===== config.mk =====
export PLATFORM = ihp-sg13g2
export DESIGN_NAME = writeback_unit
export DESIGN_NICKNAME = d
export VERILOG_FILES = /design/src/rtl/cpu_pkg.sv /design/src/rtl/wb_regfile.sv /design/src/rtl/writeback_unit.sv
export SDC_FILE = /design/constraint.sdc
export NUM_CORES = 1
export LEC_CHECK = 0
export CAP_MARGIN = 20
export CORE_MARGIN = 20
export CORE_UTILIZATION = 50
export CTS_CLUSTER_SIZE = 8
export DETAILED_ROUTE_END_ITERATION = 12
export DONT_BUFFER_PORTS = 1
export HOLD_SLACK_MARGIN = 0.1
export PLACE_DENSITY = 0.72
export SYNTH_ARGS = -nofsm -noshare
export SYNTH_HDL_FRONTEND = slang
export SYNTH_SLANG_ARGS = --single-unit

===== constraint.sdc =====
create_clock -name clk -period 14.8 [get_ports clk]
set_input_delay 3.7 -clock clk [delete_from_list [all_inputs] [get_ports clk]]
set_output_delay 3.7 -clock clk [all_outputs]
set_load 0.1 [all_outputs]

===== src/rtl/cpu_pkg.sv =====
// Shared definitions for the 8-bit core: opcode map, flag bit positions,
// writeback FSM encoding and an opcode classifier.
package cpu_pkg;

    localparam logic [4:0] OP_NOP       = 5'h00;
    localparam logic [4:0] OP_ALU_FIRST = 5'h01;
    localparam logic [4:0] OP_ALU_LAST  = 5'h0F;
    localparam logic [4:0] OP_CMP       = 5'h0A;
    localparam logic [4:0] OP_MUL       = 5'h10;
    localparam logic [4:0] OP_LD        = 5'h11;
    localparam logic [4:0] OP_ST        = 5'h12;
    localparam logic [4:0] OP_MOV       = 5'h13;
    localparam logic [4:0] OP_JMP       = 5'h14;
    localparam logic [4:0] OP_JZ        = 5'h15;
    localparam logic [4:0] OP_JC        = 5'h16;
    localparam logic [4:0] OP_HLT       = 5'h17;

    localparam int FLAG_Z  = 3;
    localparam int FLAG_C  = 2;
    localparam int FLAG_AC = 1;
    localparam int FLAG_P  = 0;

    typedef enum logic {
        IDLE   = 1'b0,
        MUL_HI = 1'b1
    } wb_state_t;

    typedef enum logic [3:0] {
        CLS_NOP,
        CLS_ALU,
        CLS_CMP,
        CLS_MUL,
        CLS_LD,
        CLS_ST,
        CLS_MOV,
        CLS_JMP,
        CLS_JZ,
        CLS_JC,
        CLS_HLT,
        CLS_ILLEGAL
    } op_class_t;

    // Everything above OP_HLT is undefined and behaves as a NOP that flags illegal_op.
    function automatic op_class_t classify(input logic [4:0] op);
        op_class_t cls;
        if (op == OP_NOP)                               cls = CLS_NOP;
        else if (op == OP_CMP)                          cls = CLS_CMP;
        else if (op >= OP_ALU_FIRST && op <= OP_ALU_LAST) cls = CLS_ALU;
        else if (op == OP_MUL)                          cls = CLS_MUL;
        else if (op == OP_LD)                           cls = CLS_LD;
        else if (op == OP_ST)                           cls = CLS_ST;
        else if (op == OP_MOV)                          cls = CLS_MOV;
        else if (op == OP_JMP)                          cls = CLS_JMP;
        else if (op == OP_JZ)                           cls = CLS_JZ;
        else if (op == OP_JC)                           cls = CLS_JC;
        else if (op == OP_HLT)                          cls = CLS_HLT;
        else                                            cls = CLS_ILLEGAL;
        return cls;
    endfunction

endpackage


===== src/rtl/wb_regfile.sv =====
// Architectural register file: one write port, two combinational read ports
// that forward the data being written in the same cycle.
module wb_regfile #(
    parameter int NREGS = 8,
    parameter int AW    = 3,
    parameter int DW    = 8
) (
    input  logic          clk,
    input  logic          rst,
    input  logic          we,
    input  logic [AW-1:0] waddr,
    input  logic [DW-1:0] wdata,
    input  logic [AW-1:0] raddr1,
    input  logic [AW-1:0] raddr2,
    output logic [DW-1:0] rdata1,
    output logic [DW-1:0] rdata2
);

    logic [DW-1:0] regs_reg [NREGS];
    logic [NREGS-1:0] wen;

    for (genvar gi = 0; gi < NREGS; gi++) begin : g_wen
        assign wen[gi] = we && (waddr == AW'(gi));
    end

    always_ff @(posedge clk or posedge rst) begin
        if (rst) begin
            for (int i = 0; i < NREGS; i++) begin
                regs_reg[i] <= '0;
            end
        end else begin
            for (int i = 0; i < NREGS; i++) begin
                if (wen[i]) begin
                    regs_reg[i] <= wdata;
                end
            end
        end
    end

    assign rdata1 = (we && (waddr == raddr1)) ? wdata : regs_reg[raddr1];
    assign rdata2 = (we && (waddr == raddr2)) ? wdata : regs_reg[raddr2];

endmodule


===== src/rtl/writeback_unit.sv =====
// Final pipeline stage: commits results to registers, data memory and flags,
// resolves jumps, and sequences the two-cycle multiply writeback.
module writeback_unit
    import cpu_pkg::*;
#(
    parameter int NREGS      = 8,
    parameter int DMEM_DEPTH = 16
) (
    input  logic        clk,
    input  logic        rst,
    input  logic        in_valid,
    input  logic [4:0]  EX_WB_opcode,
    input  logic        EX_WB_am,
    input  logic [2:0]  EX_WB_rd,
    input  logic [3:0]  EX_WB_mem_addr,
    input  logic [5:0]  EX_WB_instr_mem_addr,
    input  logic [15:0] EX_WB_result,
    input  logic        EX_WB_zero_flag,
    input  logic        EX_WB_carry_flag,
    input  logic        EX_WB_ac_flag,
    input  logic        EX_WB_parity_flag,
    input  logic [2:0]  rs1_addr,
    input  logic [2:0]  rs2_addr,
    output logic [7:0]  rs1_data,
    output logic [7:0]  rs2_data,
    output logic [3:0]  flags,
    output logic        stall,
    output logic        redirect_valid,
    output logic [5:0]  redirect_addr,
    output logic        halted,
    output logic        illegal_op
);

    wb_state_t  state_reg;
    logic [3:0] flags_reg;
    logic       redirect_valid_reg;
    logic [5:0] redirect_addr_reg;
    logic       halted_reg;
    logic       illegal_op_reg;
    logic [2:0] mul_rd_reg;
    logic [7:0] mul_hi_reg;

    logic [7:0] dmem_reg [DMEM_DEPTH];
    logic [DMEM_DEPTH-1:0] dmem_wen;

    op_class_t  op_class;
    logic       accept;
    logic [3:0] dmem_addr;
    logic [7:0] ld_data;
    logic [3:0] flags_in;
    logic       flags_we;
    logic       dmem_we;
    logic       jump_taken;
    logic       rf_we;
    logic [2:0] rf_waddr;
    logic [7:0] rf_wdata;

    assign op_class  = classify(EX_WB_opcode);
    assign stall     = (state_reg == MUL_HI);
    assign accept    = in_valid && !stall && !halted_reg;
    assign dmem_addr = EX_WB_am ? EX_WB_result[3:0] : EX_WB_mem_addr;
    assign ld_data   = dmem_reg[dmem_addr];

    always_comb begin
        flags_in          = '0;
        flags_in[FLAG_Z]  = EX_WB_zero_flag;
        flags_in[FLAG_C]  = EX_WB_carry_flag;
        flags_in[FLAG_AC] = EX_WB_ac_flag;
        flags_in[FLAG_P]  = EX_WB_parity_flag;
    end

    assign flags_we = accept && (op_class == CLS_ALU || op_class == CLS_CMP || op_class == CLS_MUL);
    assign dmem_we  = accept && (op_class == CLS_ST);

    // Jump conditions look at the flag register as it stood before this instruction.
    always_comb begin
        jump_taken = 1'b0;
        if (accept) begin
            case (op_class)
                CLS_JMP: jump_taken = 1'b1;
                CLS_JZ:  jump_taken = flags_reg[FLAG_Z];
                CLS_JC:  jump_taken = flags_reg[FLAG_C];
                default: jump_taken = 1'b0;
            endcase
        end
    end

    // Single register write port: the MUL high byte owns it during the stall cycle.
    always_comb begin
        rf_we    = 1'b0;
        rf_waddr = EX_WB_rd;
        rf_wdata = EX_WB_result[7:0];
        if (state_reg == MUL_HI) begin
            rf_we    = 1'b1;
            rf_waddr = mul_rd_reg + 3'd1;
            rf_wdata = mul_hi_reg;
        end else if (accept) begin
            case (op_class)
                CLS_ALU, CLS_MUL, CLS_MOV: rf_we = 1'b1;
                CLS_LD: begin
                    rf_we    = 1'b1;
                    rf_wdata = ld_data;
                end
                default: rf_we = 1'b0;
            endcase
        end
    end

    wb_regfile #(
        .NREGS (NREGS),
        .AW    (3),
        .DW    (8)
    ) u_regfile (
        .clk    (clk),
        .rst    (rst),
        .we     (rf_we),
        .waddr  (rf_waddr),
        .wdata  (rf_wdata),
        .raddr1 (rs1_addr),
        .raddr2 (rs2_addr),
        .rdata1 (rs1_data),
        .rdata2 (rs2_data)
    );

    for (genvar gi = 0; gi < DMEM_DEPTH; gi++) begin : g_dmem_wen
        assign dmem_wen[gi] = dmem_we && (dmem_addr == 4'(gi));
    end

    always_ff @(posedge clk or posedge rst) begin
        if (rst) begin
            for (int i = 0; i < DMEM_DEPTH; i++) begin
                dmem_reg[i] <= '0;
            end
        end else begin
            for (int i = 0; i < DMEM_DEPTH; i++) begin
                if (dmem_wen[i]) begin
                    dmem_reg[i] <= EX_WB_result[7:0];
                end
            end
        end
    end

    always_ff @(posedge clk or posedge rst) begin
        if (rst) begin
            state_reg          <= IDLE;
            flags_reg          <= '0;
            redirect_valid_reg <= 1'b0;
            redirect_addr_reg  <= '0;
            halted_reg         <= 1'b0;
            illegal_op_reg     <= 1'b0;
            mul_rd_reg         <= '0;
            mul_hi_reg         <= '0;
        end else begin
            redirect_valid_reg <= jump_taken;
            illegal_op_reg     <= accept && (op_class == CLS_ILLEGAL);
            if (jump_taken) begin
                redirect_addr_reg <= EX_WB_instr_mem_addr;
            end
            if (flags_we) begin
                flags_reg <= flags_in;
            end
            if (accept && op_class == CLS_HLT) begin
                halted_reg <= 1'b1;
            end
            case (state_reg)
                IDLE: begin
                    // Capture the high half now so upstream may change inputs during the stall.
                    if (accept && op_class == CLS_MUL) begin
                        state_reg  <= MUL_HI;
                        mul_rd_reg <= EX_WB_rd;
                        mul_hi_reg <= EX_WB_result[15:8];
                    end
                end
                MUL_HI:  state_reg <= IDLE;
                default: state_reg <= IDLE;
            endcase
        end
    end

    assign flags          = flags_reg;
    assign redirect_valid = redirect_valid_reg;
    assign redirect_addr  = redirect_addr_reg;
    assign halted         = halted_reg;
    assign illegal_op     = illegal_op_reg;

endmodule


# Word-level counts from Yosys, hierarchy flattened
# Index checks and enable logic that the tools add are counted.
[op_classes] n_addsub=1 order_cmp=5 n_eq_ne=44 n_mux=34 n_bitwise=4 reduce_logical=43
[op_table] cell="two-way mux 8 bit" n=11
[op_table] cell="binary-select mux 8 bit (select 3 bit)" n=2
[op_table] cell="equality test 4 bit (second input constant)" n=12
[op_table] cell="equality test 5 bit (second input constant)" n=8
[op_table] cell="two-way mux 4 bit" n=9
[op_table] cell="logical AND 1 bit" n=34
[op_table] cell="binary-select mux 8 bit (select 4 bit)" n=1
[op_table] cell="equality test 4 x 3 -> 1 bit (second input constant)" n=8
[op_table] cell="equality test 4 x 2 -> 1 bit (second input constant)" n=4
[op_table] cell="equality test 3 bit (second input constant)" n=4
[op_table] cell="equality test 4 x 1 -> 1 bit (second input constant)" n=2
[op_table] cell="greater-or-equal comparator 4 bit (second input constant)" n=2
[op_table] cell="NOT 3 -> 4 bit" n=2
[op_table] cell="equality test 3 x 2 -> 1 bit (second input constant)" n=2
[op_table] cell="equality test 3 bit" n=2
[op_table] cell="two-way mux 1 bit" n=6
[op_table] cell="equality test 5 x 4 -> 1 bit (second input constant)" n=1
[op_table] cell="greater-or-equal comparator 5 x 1 -> 1 bit (second input constant)" n=1
[op_table] cell="greater-or-equal comparator 5 bit (second input constant)" n=1
[op_table] cell="<= comparator 5 x 4 -> 1 bit (second input constant)" n=1
[op_table] cell="logical NOT 5 bit" n=1
[op_table] cell="NOT 4 -> 5 bit" n=1
[op_table] cell="logical NOT 4 bit" n=1
[op_table] cell="two-way mux 2 bit" n=2
[op_table] cell="other kinds (11)" n=13
[totals] regBits=217 inputBits=48 output_inout_bits=30 wordCells=163

# Depth between registers and ports, before layout
# Gate-level depths: netlist (run 1).
[logic_depth] depth_word=19 mapped_depth=12 ltp_nobuf=7

# Modules after synthesis
# A second synthesis (run 1) with hierarchy kept.
[unflattened] hier_cells=773 area_unflattened_um2=20384.0
[by_module_without_submodules] module="writeback_unit" n_inst=1 cells_per_inst=528 area_per_inst_um2=13360.5 seq_area_each_um2=7495.3
[by_module_without_submodules] module="wb_regfile" n_inst=1 cells_per_inst=245 area_per_inst_um2=7023.5 seq_area_each_um2=3135.3

# Least setup slack after synthesis (run 1)
# Ideal clock, no wire load.
[synth_timing] path_kind="input to output" startpoint="in EX_WB_mem_addr[0]" endpoint="out rs1_data[7]" arrival_time_ns=5.291 setup_slack_ns=5.809 stages=11 path_cell_list="buf_2 > nand3b_1 > buf_2 > nand2_1 > buf_4 > a22oi_1 > a21oi_1 > or4_1 > a221oi_1 > buf_2 > o21ai_1"
[synth_via] elab_chain_cells=9
[synth_lines] element="start, declared" line="writeback_unit.sv:15" rtl="input logic [3:0] EX_WB_mem_addr,"
[synth_lines] element="two-way mux 4 bit" line="writeback_unit.sv:61" rtl="assign dmem_addr = EX_WB_am ? EX_WB_result[3:0] : EX_WB_mem_addr;"
[synth_lines] element="NOT 4 -> 5 bit (implied by the code)" line="writeback_unit.sv:62" rtl="assign ld_data = dmem_reg[dmem_addr];"
[synth_lines] element="binary-select mux 8 bit (select 4 bit)" line="writeback_unit.sv:62"
[synth_lines] element="two-way mux 8 bit (implied by the code) (2 in series)" line="writeback_unit.sv:62"
[synth_lines] element="two-way mux 8 bit" line="writeback_unit.sv:98" rtl="case (op_class)"
[synth_lines] element="two-way mux 8 bit" line="writeback_unit.sv:97" rtl="end else if (accept) begin"
[synth_lines] element="two-way mux 8 bit" line="writeback_unit.sv:93" rtl="if (state_reg == MUL_HI) begin"
[synth_lines] element="two-way mux 8 bit" line="wb_regfile.sv:40" rtl="assign rdata1 = (we && (waddr == raddr1)) ? wdata : regs_reg[raddr1];"
[synth_lines] element="end, declared" line="writeback_unit.sv:24" rtl="output logic [7:0] rs1_data,"
# No other way between the ends. The select of a mux whose other input is x is not followed.

# Worst setup path in the final report (run 1)
[layout_timing] startpoint="in EX_WB_result[1]" endpoint="out rs2_data[7]"
[layout_via] elab_chain_cells=9
[layout_lines] element="start, declared" line="writeback_unit.sv:17" rtl="input logic [15:0] EX_WB_result,"
[layout_lines] element="two-way mux 4 bit" line="writeback_unit.sv:61"
[layout_lines] element="NOT 4 -> 5 bit (implied by the code)" line="writeback_unit.sv:62"
[layout_lines] element="binary-select mux 8 bit (select 4 bit)" line="writeback_unit.sv:62"
[layout_lines] element="two-way mux 8 bit (implied by the code) (2 in series)" line="writeback_unit.sv:62"
[layout_lines] element="two-way mux 8 bit" line="writeback_unit.sv:98"
[layout_lines] element="two-way mux 8 bit" line="writeback_unit.sv:97"
[layout_lines] element="two-way mux 8 bit" line="writeback_unit.sv:93"
[layout_lines] element="two-way mux 8 bit" line="wb_regfile.sv:41" rtl="assign rdata2 = (we && (waddr == raddr2)) ? wdata : regs_reg[raddr2];"
[layout_lines] element="end, declared" line="writeback_unit.sv:25" rtl="output logic [7:0] rs2_data,"
# No other way between the ends. The select of a mux whose other input is x is not followed.

==> results of run 1 <==
-- worst max path at each step --
stage | slack [ps] | endpoint | cells past startpoint
5_1_grt | 4930 | rs1_data[7] | 10
6_report | 5140 | rs2_data[7] | 10
3_5_place_dp | 5120 | rs2_data[7] | 10
4_1_cts | 5110 | rs2_data[7] | 10
3_3_place_gp | 5190 | rs1_data[7] | 10
2_1_floorplan | 5810 | rs1_data[7] | 11
-- cell type report --
type,count,area share [%]
Clock buffer,34,6.63
Clock inverter,1,0.0252
Inverter,15,0.378
Multi-Input combinational cell,605,41.1
Sequential cell,217,49.2
Timing Repair Buffer,79,2.65
-- cells in the mapped netlist, types with 3 or more instances --
| master | instances |
|---|---|
| sg13g2_a21o_1 | 8 |
| sg13g2_a21oi_1 | 25 |
| sg13g2_a221oi_1 | 4 |
| sg13g2_a22oi_1 | 72 |
| sg13g2_and2_1 | 26 |
| sg13g2_and4_1 | 8 |
| sg13g2_buf_1 | 32 |
| sg13g2_buf_2 | 34 |
| sg13g2_buf_4 | 28 |
| sg13g2_buf_8 | 11 |
| sg13g2_dfrbpq_1 | 217 |
| sg13g2_inv_1 | 15 |
| sg13g2_mux2_1 | 227 |
| sg13g2_mux4_1 | 34 |
| sg13g2_nand2_1 | 32 |
| sg13g2_nand2_2 | 4 |
| sg13g2_nand2b_1 | 13 |
| sg13g2_nand3_1 | 11 |
| sg13g2_nand3b_1 | 14 |
| sg13g2_nand4_1 | 4 |
| sg13g2_nor2_1 | 16 |
| sg13g2_nor2_2 | 9 |
| sg13g2_nor2b_1 | 23 |
| sg13g2_nor3_1 | 4 |
| sg13g2_nor4_1 | 8 |
| sg13g2_nor4_2 | 3 |
| sg13g2_o21ai_1 | 37 |
| sg13g2_or2_1 | 7 |
| sg13g2_xnor2_1 | 9 |
-- cells by family (layout without fill, tap and decap cells) --
logic type             after synthesis  count (layout)
AND/OR/NAND/NOR                    188             188
flip-flops                         217             217
XOR/XNOR                             9               9
AO/OA/AOI/OAI                      147             147
multiplexers                       261             261
buffers and inverters              121             129
-- stage by stage --
| stage | cell area [um^2] | setup WS, ps | cells | hold WS (ps) |
|---|---|---|---|---|
| 2_1_floorplan | 20900 | 5810 | 943 | 272 |
| 3_3_place_gp | 20200 | 5190 | 916 | 283 |
| 3_5_place_dp | 20200 | 5120 | 916 | 289 |
| 4_1_cts | 21600 | 5110 | 951 | 297 |
| 5_1_grt | 21600 | 4930 | 951 | 321 |
| 6_report | 21600 | 5140 | 951 | 295 |
-- worst max-delay path, cell delays in order --
cell and delay (ps):
sg13g2_nor2b_2 150, sg13g2_mux2_1 150, sg13g2_buf_1 190, sg13g2_buf_1 230, sg13g2_buf_1 210, sg13g2_a22oi_1 90, sg13g2_a21oi_1 110, sg13g2_or4_1 130
sg13g2_a221oi_1 140, sg13g2_o21ai_1 860
-- where the power goes --
part	switching (uW)	internal, uW	total [uW]
Combinational	98.5	78.1	177
Sequential	62.9	889	952
Clock	164	308	474
-- routing by layer --
metal	part of all wire (%)	GRT usage, %	vias to the layer above
Metal4	2.8	0.0960	0
Metal3	49	14.7	161
Metal2	48	19.8	3558
Metal5	0	0	-
Metal1	-	-	3649
==> impl_metrics.prom, run 1 <==
# TYPE chip_impl_metric gauge
chip_impl_metric{name="routedLengthmetal2",unit="mm"} 18.5
chip_impl_info{name="ys_dominant_reg_cell",value="sg13g2_dfrbpq_1"} 1
chip_impl_metric{name="clockBufferDepth",unit=""} 3
chip_impl_info{name="mostFrequentLayoutCell",value="sg13g2_mux2_1"} 1
chip_impl_metric{name="synth.mux.area_fraction",unit="%"} 26.0
chip_impl_metric{name="ir_drop",unit="mV"} 1.82
chip_impl_metric{name="synth_compound_area_share",unit="%"} 7.28
chip_impl_info{name="worst_setup_path_end_kind",value="primary output"} 1
chip_impl_metric{name="clock.fmax",unit="MHz"} 103
chip_impl_metric{name="totalWireLength",unit="mm"} 38.8
chip_impl_metric{name="postCtsResizedCells",unit=""} 0
chip_impl_metric{name="finClkSkew",unit="ps"} 8.70
chip_impl_metric{name="placeableCoreArea",unit="mm^2"} 0.0409
chip_impl_info{name="cts_tree",value="done"} 1
chip_impl_metric{name="cap_violations",unit=""} 0
chip_impl_metric{name="gp_weighted_congestion",unit=""} 0.487
chip_impl_metric{name="final_net_count",unit=""} 999
chip_impl_info{name="start_point_of_the_worst_hold_path",value="u_regfile.regs_reg[23]"} 1
chip_impl_metric{name="number_of_well_taps",unit=""} 0
chip_impl_metric{name="grt.total_usage",unit="%"} 8.51
chip_impl_metric{name="synth.top_cell.area_share",unit="%"} 51.0
chip_impl_metric{name="grt_pass1_wl",unit="mm"} 58.4
chip_impl_metric{name="slew-limit-headroom",unit="%"} 57.3
chip_impl_metric{name="dieArea",unit="mm^2"} 0.0596
chip_impl_metric{name="worst_path_max_fanout",unit=""} 24
chip_impl_metric{name="seqCellArea",unit="mm^2"} 0.0106
chip_impl_metric{name="ys_seq_elements",unit=""} 217
chip_impl_metric{name="fin_setup_tns",unit="ps"} 0
chip_impl_info{name="run_status",value="finished, final reports clean"} 1
chip_impl_metric{name="synth_cell_types",unit=""} 37
chip_impl_metric{name="slew_viol_final",unit=""} 0
chip_impl_info{name="path_class",value="input port to primary output"} 1
chip_impl_metric{name="overall_power",unit="uW"} 1600
chip_impl_metric{name="buffer_ports.inserted",unit=""} 0
chip_impl_metric{name="initial_utilization",unit="%"} 51.0
chip_impl_metric{name="synth.yosys.seq_area_share",unit="%"} 51.0
chip_impl_metric{name="num_antenna_cells",unit=""} 0
chip_impl_metric{name="synth.net_count",unit=""} 991
chip_impl_metric{name="share_of_cells_above_drive_strength_1",unit="%"} 5.68
chip_impl_metric{name="fanout_violations",unit=""} 0
chip_impl_info{name="clock_tree.root_cell",value="sg13g2_buf_8"} 1
chip_impl_metric{name="syn-mean-instance-area",unit="um^2"} 22.1
chip_impl_metric{name="multiInputGateArea",unit="mm^2"} 0.00889
chip_impl_info{name="min_path_type",value="flop to flop"} 1
chip_impl_metric{name="metal4_length",unit="mm"} 1.08
chip_impl_info{name="synth.top_cells.by_area",value="sg13g2_dfrbpq_1 51%, sg13g2_mux2_1 20%, sg13g2_mux4_1 6.2%"} 1
chip_impl_metric{name="route.antenna.remaining_nets",unit=""} 0
chip_impl_metric{name="cts.htree.levels",unit=""} 2
chip_impl_metric{name="min_period_over_period",unit="%"} 65.3
chip_impl_metric{name="cts_post_setup_buffers_inserted",unit=""} 0
chip_impl_info{name="critPathLaunchType",value="input port"} 1
chip_impl_info{name="worstReg2RegStart",value="stall"} 1
chip_impl_metric{name="regToRegSetupSlack",unit="ps"} 12250
chip_impl_metric{name="drt_first_iter_violations",unit=""} 486
chip_impl_metric{name="timing_hold_violations_final",unit=""} 0
chip_impl_metric{name="cts-hold-fix-buffers",unit=""} 0
chip_impl_metric{name="layout-area-overhead-vs-synth",unit="%"} 3.65
chip_impl_metric{name="worst_skew_pair.late_latency",unit="ps"} 300
chip_impl_metric{name="wl_per_cell",unit="um"} 40.8
chip_impl_metric{name="setup_viol_count_final",unit=""} 0
chip_impl_metric{name="synth-xor-area-share",unit="%"} 0.626
chip_impl_metric{name="ioPinCount",unit=""} 78
chip_impl_metric{name="power-per-cell-area",unit="mW/mm^2"} 74.1
chip_impl_info{name="hold_path_end",value="u_regfile.regs_reg[23]"} 1
chip_impl_metric{name="filler_cells_inserted",unit=""} 2092
chip_impl_metric{name="metal3WireLength",unit="mm"} 19.2
chip_impl_metric{name="drc_errors",unit=""} 0
chip_impl_metric{name="worstMarginPinSlew",unit="ps"} 1070
chip_impl_metric{name="final_period_minus_worst_setup_slack",unit="ps"} 9660
chip_impl_info{name="setup.worst_path.start",value="EX_WB_result[1]"} 1
chip_impl_info{name="mostFrequentLayoutCells",value="227 x sg13g2_mux2_1, 217 x sg13g2_dfrbpq_1, 79 x sg13g2_buf_1, 72 x sg13g2_a22oi_1, 37 x sg13g2_o21ai_1"} 1
chip_impl_metric{name="route.detailed.vias_per_inst",unit=""} 7.75
chip_impl_metric{name="utilization",unit="%"} 52.9
chip_impl_metric{name="synth_simple_gate_area_share",unit="%"} 8.75
chip_impl_metric{name="detailed_place_hpwl",unit="mm"} 28.0
chip_impl_metric{name="cts-buffers-inserted",unit=""} 33
chip_impl_info{name="synth_comb_area_leader",value="multiplexers"} 1
chip_impl_metric{name="row_cnt",unit=""} 53
chip_impl_info{name="rsz_0062_raised_after_global_routing",value="false"} 1
chip_impl_metric{name="flip_flop_count_of_the_largest_register_after_layout",unit=""} 128
chip_impl_metric{name="worst_hold_path.num_cells",unit=""} 2
chip_impl_metric{name="drt-pass1-iter-count",unit=""} 6
chip_impl_metric{name="yosysWarningCount",unit=""} 1
chip_impl_metric{name="first_global_vias",unit=""} 7742
chip_impl_metric{name="clk_pin_slew_worst_setup_hold_paths",unit="ps"} 30
chip_impl_info{name="r2r_end",value="u_regfile.regs_reg[58]"} 1
chip_impl_metric{name="leakage",unit="uW"} 1.35
chip_impl_metric{name="num_vias",unit=""} 7368
chip_impl_metric{name="cells_after_synthesis",unit=""} 943
chip_impl_metric{name="synth_area",unit="mm^2"} 0.0209
chip_impl_metric{name="required",unit="ps"} 11100
chip_impl_metric{name="cp.arrival",unit="ps"} 5960
chip_impl_metric{name="grt_max_degree",unit=""} 37
chip_impl_metric{name="die_w",unit="um"} 244
chip_impl_metric{name="tritoncts_num_sinks",unit=""} 217
chip_impl_metric{name="antenna_found_initial",unit=""} 0
chip_impl_metric{name="reg2regPathDepth",unit=""} 9
chip_impl_metric{name="dieHeight",unit="um"} 244
chip_impl_info{name="yosys.area.top_type",value="sg13g2_dfrbpq_1"} 1
chip_impl_metric{name="grt.overflow.total",unit=""} 0
No activity file was read; power rests on OpenSTA's default activity.
==> run 2: changes to the inputs <==
==> constraint.sdc (replaced) <==
create_clock -name clk -period 9.9 [get_ports clk]
set_input_delay 2.475 -clock clk [delete_from_list [all_inputs] [get_ports clk]]
set_output_delay 2.475 -clock clk [all_outputs]
set_load 0.1 [all_outputs]
==> impl_metrics.prom, run 2 (synthesis gave the netlist of run 1 again) <==
# TYPE chip_impl_metric gauge
chip_impl_info{name="run_status",value="finished, final reports clean"} 1
chip_impl_metric{name="route.detailed.vias_per_inst",unit=""} 7.83
chip_impl_metric{name="fanout_violations",unit=""} 0
chip_impl_info{name="worst_setup_path_end_kind",value="primary output"} 1
chip_impl_metric{name="placed_area",unit="mm^2"} 0.0202
chip_impl_info{name="min_path_type",value="flop to flop"} 1
chip_impl_metric{name="cts-buffers-inserted",unit=""} 33
chip_impl_metric{name="timing_hold_violations_final",unit=""} 0
chip_impl_metric{name="leakage",unit="uW"} 1.36
chip_impl_info{name="cts_tree",value="done"} 1
chip_impl_metric{name="layout-area-overhead-vs-synth",unit="%"} 3.72
chip_impl_metric{name="final_net_count",unit=""} 1001
chip_impl_metric{name="regToRegSetupSlack",unit="ps"} 7400
chip_impl_metric{name="dieArea",unit="mm^2"} 0.0596
chip_impl_metric{name="tritoncts_num_sinks",unit=""} 217
chip_impl_metric{name="required",unit="ps"} 7430
chip_impl_metric{name="drc_errors",unit=""} 0
chip_impl_metric{name="totalWireLength",unit="mm"} 39.0
chip_impl_metric{name="slew_viol_final",unit=""} 0
chip_impl_metric{name="num_antenna_cells",unit=""} 0
chip_impl_metric{name="power-per-cell-area",unit="mW/mm^2"} 111
chip_impl_metric{name="clock.fmax",unit="MHz"} 139
chip_impl_metric{name="grt.overflow.total",unit=""} 0
chip_impl_metric{name="seqCellArea",unit="mm^2"} 0.0106
chip_impl_metric{name="flip_flop_count_of_the_largest_register_after_layout",unit=""} 128
chip_impl_metric{name="final_period_minus_worst_setup_slack",unit="ps"} 7200
chip_impl_metric{name="detailed_place_hpwl",unit="mm"} 28.2
chip_impl_metric{name="dieHeight",unit="um"} 244
chip_impl_metric{name="cp.arrival",unit="ps"} 4730
chip_impl_info{name="r2r_end",value="u_regfile.regs_reg[18]"} 1
chip_impl_info{name="worstReg2RegStart",value="stall"} 1
chip_impl_metric{name="route.antenna.remaining_nets",unit=""} 0
chip_impl_metric{name="antenna_found_initial",unit=""} 0
chip_impl_metric{name="grt.total_usage",unit="%"} 8.61
chip_impl_info{name="mostFrequentLayoutCells",value="227 x sg13g2_mux2_1, 217 x sg13g2_dfrbpq_1, 81 x sg13g2_buf_1, 72 x sg13g2_a22oi_1, 37 x sg13g2_o21ai_1"} 1
chip_impl_metric{name="multiInputGateArea",unit="mm^2"} 0.00889
chip_impl_metric{name="number_of_well_taps",unit=""} 0
chip_impl_info{name="endpoint",value="rs2_data[7]"} 1
chip_impl_metric{name="grt_max_degree",unit=""} 37
chip_impl_metric{name="worst_path_max_fanout",unit=""} 8
chip_impl_metric{name="final_cell_area",unit="mm^2"} 0.0216
chip_impl_metric{name="utilization",unit="%"} 52.9
chip_impl_info{name="critPathLaunchType",value="input port"} 1
chip_impl_metric{name="fin_setup_tns",unit="ps"} 0
chip_impl_metric{name="gp_weighted_congestion",unit=""} 0.489
chip_impl_metric{name="num_vias",unit=""} 7465
chip_impl_metric{name="setup_viol_count_final",unit=""} 0
chip_impl_metric{name="row_cnt",unit=""} 53
chip_impl_metric{name="placeableCoreArea",unit="mm^2"} 0.0409
chip_impl_metric{name="worstMarginPinSlew",unit="ps"} 1070
chip_impl_metric{name="cts.htree.levels",unit=""} 2
chip_impl_metric{name="min_period_over_period",unit="%"} 72.8
chip_impl_metric{name="filler_cells_inserted",unit=""} 2067
chip_impl_metric{name="buffer_ports.inserted",unit=""} 0
chip_impl_metric{name="finClkSkew",unit="ps"} 9.81
chip_impl_metric{name="reg2regPathDepth",unit=""} 9
chip_impl_metric{name="first_global_vias",unit=""} 7876
chip_impl_metric{name="share_of_cells_above_drive_strength_1",unit="%"} 5.67
chip_impl_metric{name="slew-limit-headroom",unit="%"} 57.1
chip_impl_metric{name="clk_pin_slew_worst_setup_hold_paths",unit="ps"} 30
chip_impl_metric{name="cts_post_setup_buffers_inserted",unit=""} 0
chip_impl_metric{name="clockBufferDepth",unit=""} 3
chip_impl_info{name="clock_tree.root_cell",value="sg13g2_buf_8"} 1
chip_impl_metric{name="wl_per_cell",unit="um"} 40.9
chip_impl_metric{name="ioPinCount",unit=""} 78
chip_impl_metric{name="drt_first_iter_violations",unit=""} 507
chip_impl_metric{name="initial_utilization",unit="%"} 51.0
chip_impl_metric{name="worst_skew_pair.late_latency",unit="ps"} 300
chip_impl_info{name="rsz_0062_raised_after_global_routing",value="false"} 1
chip_impl_info{name="mostFrequentLayoutCell",value="sg13g2_mux2_1"} 1
chip_impl_metric{name="cts-hold-fix-buffers",unit=""} 0
chip_impl_info{name="path_class",value="input port to primary output"} 1
chip_impl_metric{name="postCtsResizedCells",unit=""} 0
chip_impl_metric{name="die_w",unit="um"} 244
chip_impl_metric{name="grt_pass1_wl",unit="mm"} 59.1
chip_impl_info{name="setup.worst_path.start",value="EX_WB_opcode[2]"} 1
chip_impl_metric{name="fin_worst_hold_slack",unit="ps"} 298
chip_impl_metric{name="cap_violations",unit=""} 0
chip_impl_metric{name="ir_drop",unit="mV"} 2.21
chip_impl_metric{name="drt-pass1-iter-count",unit=""} 5
==> run 2: area by class of cell <==
class	count	area share [%]
multi-input combinational	605	41.1
sequential	217	49.1
timing repair buffer	81	2.72
clock buffer	34	6.63
clock inverter	1	0.0252
inverter	15	0.377
==> run 2: per-layer routing <==
| layer | global-route usage, % | routed length [um] | vias to the layer above |
|---|---|---|---|
| Metal1 | - | - | 3649 |
| Metal2 | 19.8 | 18500 | 3618 |
| Metal3 | 14.9 | 19000 | 194 |
| Metal4 | 0.244 | 1380 | 4 |
| Metal5 | 0 | 9 | - |
==> run 2: through the flow <==
step | worst slack [ps] | std cells | power [uW]
final | 2700 | 953 | 2400
after detailed placement | 2690 | 918 | 1700
after global placement | 2690 | 918 | 1690
after CTS | 2690 | 953 | 2400
after global routing | 2470 | 953 | 2450
after floorplan | 3360 | 943 | 1680
==> run 2: critical path, stage by stage <==
cell             delay (ps)
sg13g2_nor2_1           100
sg13g2_a21oi_1           90
sg13g2_a221oi_1         360
sg13g2_nand4_1          670
sg13g2_o21ai_1         1030
==> run 2: worst min-delay path by stage <==
| stage | depth (start not counted) | slack (ps) | start | endpoint |
|---|---|---|---|---|
| after floorplan | 2 | 270 | u_regfile.regs_reg[23] | u_regfile.regs_reg[23] |
| after global placement | 2 | 280 | u_regfile.regs_reg[55] | u_regfile.regs_reg[55] |
| after detailed placement | 2 | 290 | u_regfile.regs_reg[15] | u_regfile.regs_reg[15] |
| after CTS | 2 | 300 | u_regfile.regs_reg[15] | u_regfile.regs_reg[15] |
| after global routing | 2 | 320 | u_regfile.regs_reg[39] | u_regfile.regs_reg[39] |
| final | 2 | 300 | u_regfile.regs_reg[23] | u_regfile.regs_reg[23] |
==> run 2: power by group <==
| part | switching (uW) | internal, uW | total, uW |
|---|---|---|---|
| clock | 247 | 460 | 709 |
| sequential | 94.7 | 1330 | 1420 |
| combinational | 147 | 117 | 264 |
| total | 489 | 1910 | 2400 |
==> run 3: changes to the inputs <==
--- a/config.mk
+++ b/config.mk
@@ -5,6 +5,7 @@
 export SDC_FILE = /design/constraint.sdc
 export NUM_CORES = 1
 export LEC_CHECK = 0
+export ABC_AREA = 1
 export CAP_MARGIN = 20
 export CORE_MARGIN = 20
 export CORE_UTILIZATION = 50
@@ -12,7 +13,7 @@
 export DETAILED_ROUTE_END_ITERATION = 12
 export DONT_BUFFER_PORTS = 1
 export HOLD_SLACK_MARGIN = 0.1
-export PLACE_DENSITY = 0.72
+export PLACE_DENSITY = 0.71
 export SYNTH_ARGS = -nofsm -noshare
 export SYNTH_HDL_FRONTEND = slang
 export SYNTH_SLANG_ARGS = --single-unit
==> constraint.sdc (replaced) <==
create_clock -name clk -period 7.3 [get_ports clk]
set_input_delay 1.825 -clock clk [delete_from_list [all_inputs] [get_ports clk]]
set_output_delay 1.825 -clock clk [all_outputs]
set_load 0.1 [all_outputs]
==> impl_metrics.prom, run 3 <==
# TYPE chip_impl_metric gauge
chip_impl_info{name="ys_dominant_reg_cell",value="sg13g2_dfrbpq_1"} 1
chip_impl_info{name="r2r_end",value="u_regfile.regs_reg[43]"} 1
chip_impl_metric{name="worstMarginPinSlew",unit="ps"} 598
chip_impl_metric{name="grt_pass1_wl",unit="mm"} 70.3
chip_impl_metric{name="placeableCoreArea",unit="mm^2"} 0.0424
chip_impl_metric{name="reg2regPathDepth",unit=""} 8
chip_impl_metric{name="cts-buffers-inserted",unit=""} 33
chip_impl_metric{name="dieArea",unit="mm^2"} 0.0617
chip_impl_metric{name="share_of_cells_above_drive_strength_1",unit="%"} 12.7
chip_impl_metric{name="yosysWarningCount",unit=""} 1
chip_impl_info{name="yosys.area.top_type",value="sg13g2_dfrbpq_1"} 1
chip_impl_metric{name="synth.yosys.seq_area_share",unit="%"} 49.0
chip_impl_metric{name="drt_first_iter_violations",unit=""} 579
chip_impl_metric{name="antenna_found_initial",unit=""} 0
chip_impl_metric{name="multiInputGateArea",unit="mm^2"} 0.00939
chip_impl_info{name="cp_slowest_cell",value="sg13g2_buf_1"} 1
chip_impl_metric{name="route.antenna.remaining_nets",unit=""} 0
chip_impl_metric{name="grt.overflow.total",unit=""} 0
chip_impl_metric{name="slew_viol_final",unit=""} 0
chip_impl_metric{name="cts_post_setup_buffers_inserted",unit=""} 0
chip_impl_metric{name="syn-mean-instance-area",unit="um^2"} 14.6
chip_impl_metric{name="finClkSkew",unit="ps"} 13.8
chip_impl_metric{name="min_period_over_period",unit="%"} 77.7
chip_impl_metric{name="dieHeight",unit="um"} 248
chip_impl_info{name="critical_path.cell_chain",value="inv_2 -> nand2_1 -> nand2_2 -> buf_1 -> nor2_1 -> buf_1 -> buf_1 -> nand2_1 -> nand2_1 -> nor2_1 -> nor2_1 -> nor2_1 -> nand3_1 -> nand2_1 -> nand2_2 -> buf_1 -> nand2_2 -> nand2_2"} 1
chip_impl_metric{name="power-per-cell-area",unit="mW/mm^2"} 118
chip_impl_info{name="synth.top_cells.by_area",value="sg13g2_dfrbpq_1 49%, sg13g2_nand2_1 13%, sg13g2_o21ai_1 8.7%"} 1
chip_impl_info{name="cts_tree",value="done"} 1
chip_impl_metric{name="synth_area",unit="mm^2"} 0.0217
chip_impl_metric{name="required",unit="ps"} 5480
chip_impl_metric{name="cells_after_synthesis",unit=""} 1489
chip_impl_metric{name="number_of_well_taps",unit=""} 0
chip_impl_metric{name="leakage",unit="uW"} 1.33
chip_impl_metric{name="row_cnt",unit=""} 54
chip_impl_info{name="path_class",value="input port to primary output"} 1
chip_impl_metric{name="num_vias",unit=""} 10200
chip_impl_metric{name="worst_hold_path.num_cells",unit=""} 2
chip_impl_info{name="clock_tree.root_cell",value="sg13g2_buf_8"} 1
chip_impl_metric{name="wl_per_cell",unit="um"} 29.2
chip_impl_metric{name="tritoncts_num_sinks",unit=""} 217
chip_impl_metric{name="fin_setup_tns",unit="ps"} 0
chip_impl_metric{name="detailed_place_hpwl",unit="mm"} 34.7
chip_impl_metric{name="ys_seq_elements",unit=""} 217
chip_impl_metric{name="drc_errors",unit=""} 0
chip_impl_metric{name="cts.htree.levels",unit=""} 2
chip_impl_metric{name="synth.net_count",unit=""} 1537
chip_impl_metric{name="cap_violations",unit=""} 0
chip_impl_metric{name="drt-pass1-iter-count",unit=""} 5
chip_impl_metric{name="route.detailed.vias_per_inst",unit=""} 6.57
chip_impl_metric{name="cp.arrival",unit="ps"} 3850
chip_impl_metric{name="ioPinCount",unit=""} 78
chip_impl_info{name="mostFrequentLayoutCells",value="394 x sg13g2_nand2_1, 217 x sg13g2_dfrbpq_1, 209 x sg13g2_o21ai_1, 149 x sg13g2_nand2_2, 136 x sg13g2_buf_1"} 1
chip_impl_metric{name="filler_cells_inserted",unit=""} 2402
chip_impl_metric{name="gp_weighted_congestion",unit=""} 0.532
chip_impl_info{name="run_status",value="finished, final reports clean"} 1
chip_impl_metric{name="fanout_violations",unit=""} 0
chip_impl_metric{name="initial_utilization",unit="%"} 51.2
chip_impl_info{name="synth_top_cells_by_count",value="394 x sg13g2_nand2_1, 217 x sg13g2_dfrbpq_1, 209 x sg13g2_o21ai_1"} 1
chip_impl_metric{name="ir_drop",unit="mV"} 8.14
chip_impl_metric{name="first_global_vias",unit=""} 10200
chip_impl_metric{name="layout-area-overhead-vs-synth",unit="%"} 5.69
chip_impl_metric{name="buffer_ports.inserted",unit=""} 0
chip_impl_metric{name="final_net_count",unit=""} 1596
chip_impl_metric{name="post-place-cells",unit=""} 1513
chip_impl_metric{name="flip_flop_count_of_the_largest_register_after_layout",unit=""} 128
chip_impl_metric{name="timing_hold_violations_final",unit=""} 0
chip_impl_metric{name="clock.fmax",unit="MHz"} 176
chip_impl_metric{name="die_w",unit="um"} 248
chip_impl_info{name="worst_setup_path_end_kind",value="primary output"} 1
chip_impl_info{name="leading_cell_type_by_number_of_instances_after_synthesis",value="sg13g2_nand2_1"} 1
chip_impl_metric{name="grt_max_degree",unit=""} 66
chip_impl_info{name="hold_path_end",value="dmem_reg[19]"} 1
chip_impl_metric{name="worst_skew_pair.late_latency",unit="ps"} 310
chip_impl_metric{name="final_period_minus_worst_setup_slack",unit="ps"} 5670
chip_impl_metric{name="worst_path_max_fanout",unit=""} 8
chip_impl_metric{name="synth.top_cell.area_share",unit="%"} 49.0
chip_impl_metric{name="finalNonFillerCells",unit=""} 1548
chip_impl_metric{name="grt.total_usage",unit="%"} 9.65
chip_impl_metric{name="regToRegSetupSlack",unit="ps"} 5040
chip_impl_info{name="critPathLaunchType",value="input port"} 1
chip_impl_metric{name="cts-hold-fix-buffers",unit=""} 0
chip_impl_info{name="start_point_of_the_worst_hold_path",value="dmem_reg[19]"} 1
chip_impl_metric{name="setup_viol_count_final",unit=""} 0
chip_impl_metric{name="clk_pin_slew_worst_setup_hold_paths",unit="ps"} 30
chip_impl_metric{name="slew-limit-headroom",unit="%"} 76.1
chip_impl_info{name="worstReg2RegStart",value="stall"} 1
chip_impl_metric{name="totalWireLength",unit="mm"} 45.2
chip_impl_metric{name="num_antenna_cells",unit=""} 0
chip_impl_info{name="mostFrequentLayoutCell",value="sg13g2_nand2_1"} 1
chip_impl_metric{name="clockBufferDepth",unit=""} 3
chip_impl_metric{name="seqCellArea",unit="mm^2"} 0.0106
chip_impl_info{name="rsz_0062_raised_after_global_routing",value="false"} 1
chip_impl_metric{name="synth_cell_types",unit=""} 26
chip_impl_metric{name="critPathMaxStageDelay",unit="ps"} 270
chip_impl_metric{name="postCtsResizedCells",unit=""} 0
chip_impl_info{name="min_path_type",value="flop to flop"} 1
[run 3: changes by cell type after synthesis, sizes merged, moves of 10 or more]
cell,before,now
nor2b,24,14
nand3b,14,1
mux4,34,0
nor4,11,1
a21oi,26,78
nand3,11,100
inv,15,89
nand2,36,543
nand2b,14,0
nor2,25,79
and2,26,0
a22oi,72,15
mux2,227,19
o21ai,37,209
[run 3: worst max-delay path, delay by kind of cell]
kind	cells	cell delay (ps)
buf+inv	5	890
simple gates	13	1100
[run 3: area by class of cell]
class,count,area share [%]
inverters,89,2.19
clock buffers,34,6.25
flip-flops and latches,217,46.3
multi-input cells,1071,40.9
repair buffers,136,4.30
clock inverters,1,0.0237
[run 3: how the worst max path moves through the flow]
stage | startpoint | cells past startpoint | end
after global placement | EX_WB_am | 15 | rs2_data[7]
after floorplan | rst | 1 | dmem_reg[0]
after detailed placement | EX_WB_result[1] | 18 | rs1_data[0]
after CTS | EX_WB_result[1] | 18 | rs1_data[0]
after global routing | EX_WB_result[1] | 18 | rs1_data[0]
final | EX_WB_result[1] | 18 | rs1_data[0]
[run 3: power by group]
group	internal, uW	switching, uW
Clock	624	342
Sequential	1610	1.55
Combinational	25.6	105
Total	2260	449
[run 3: kinds of logic (layout without fill, tap and decap cells)]
kind of cell,count (synthesis),in the layout,share of synthesized area (%)
muxes,19,19,1.59
and+or+nand+nor,743,743,28.5
buffers and inverters,201,260,7.80
AOI/OAI and AO/OA,304,304,12.9
xor gates and xnor gates,5,5,0.334
DFF,217,217,49.0
[run 3: metal layers]
layer	wire length [um]	track usage, %	vias up
Metal1	-	-	5078
Metal2	21200	22.2	4828
Metal3	22300	16.7	269
Metal4	1680	0.255	0
Metal5	0	0	-
[run 3: per-stage QoR]
step / power (uW) / instance area (um^2) / worst slack (ps) / hold slack (ps) / utilization, %
6_report: 2710 / 23000 / 1630 / 290 / 54.1
2_1_floorplan: 1750 / 21700 / 1590 / 268 / -
3_5_place_dp: 1760 / 21500 / 1680 / 281 / 50.7
5_1_grt: 2770 / 23000 / 1420 / 298 / 54.1
4_1_cts: 2710 / 23000 / 1670 / 290 / 54.1
3_3_place_gp: 1760 / 21500 / 1690 / 277 / 50.7
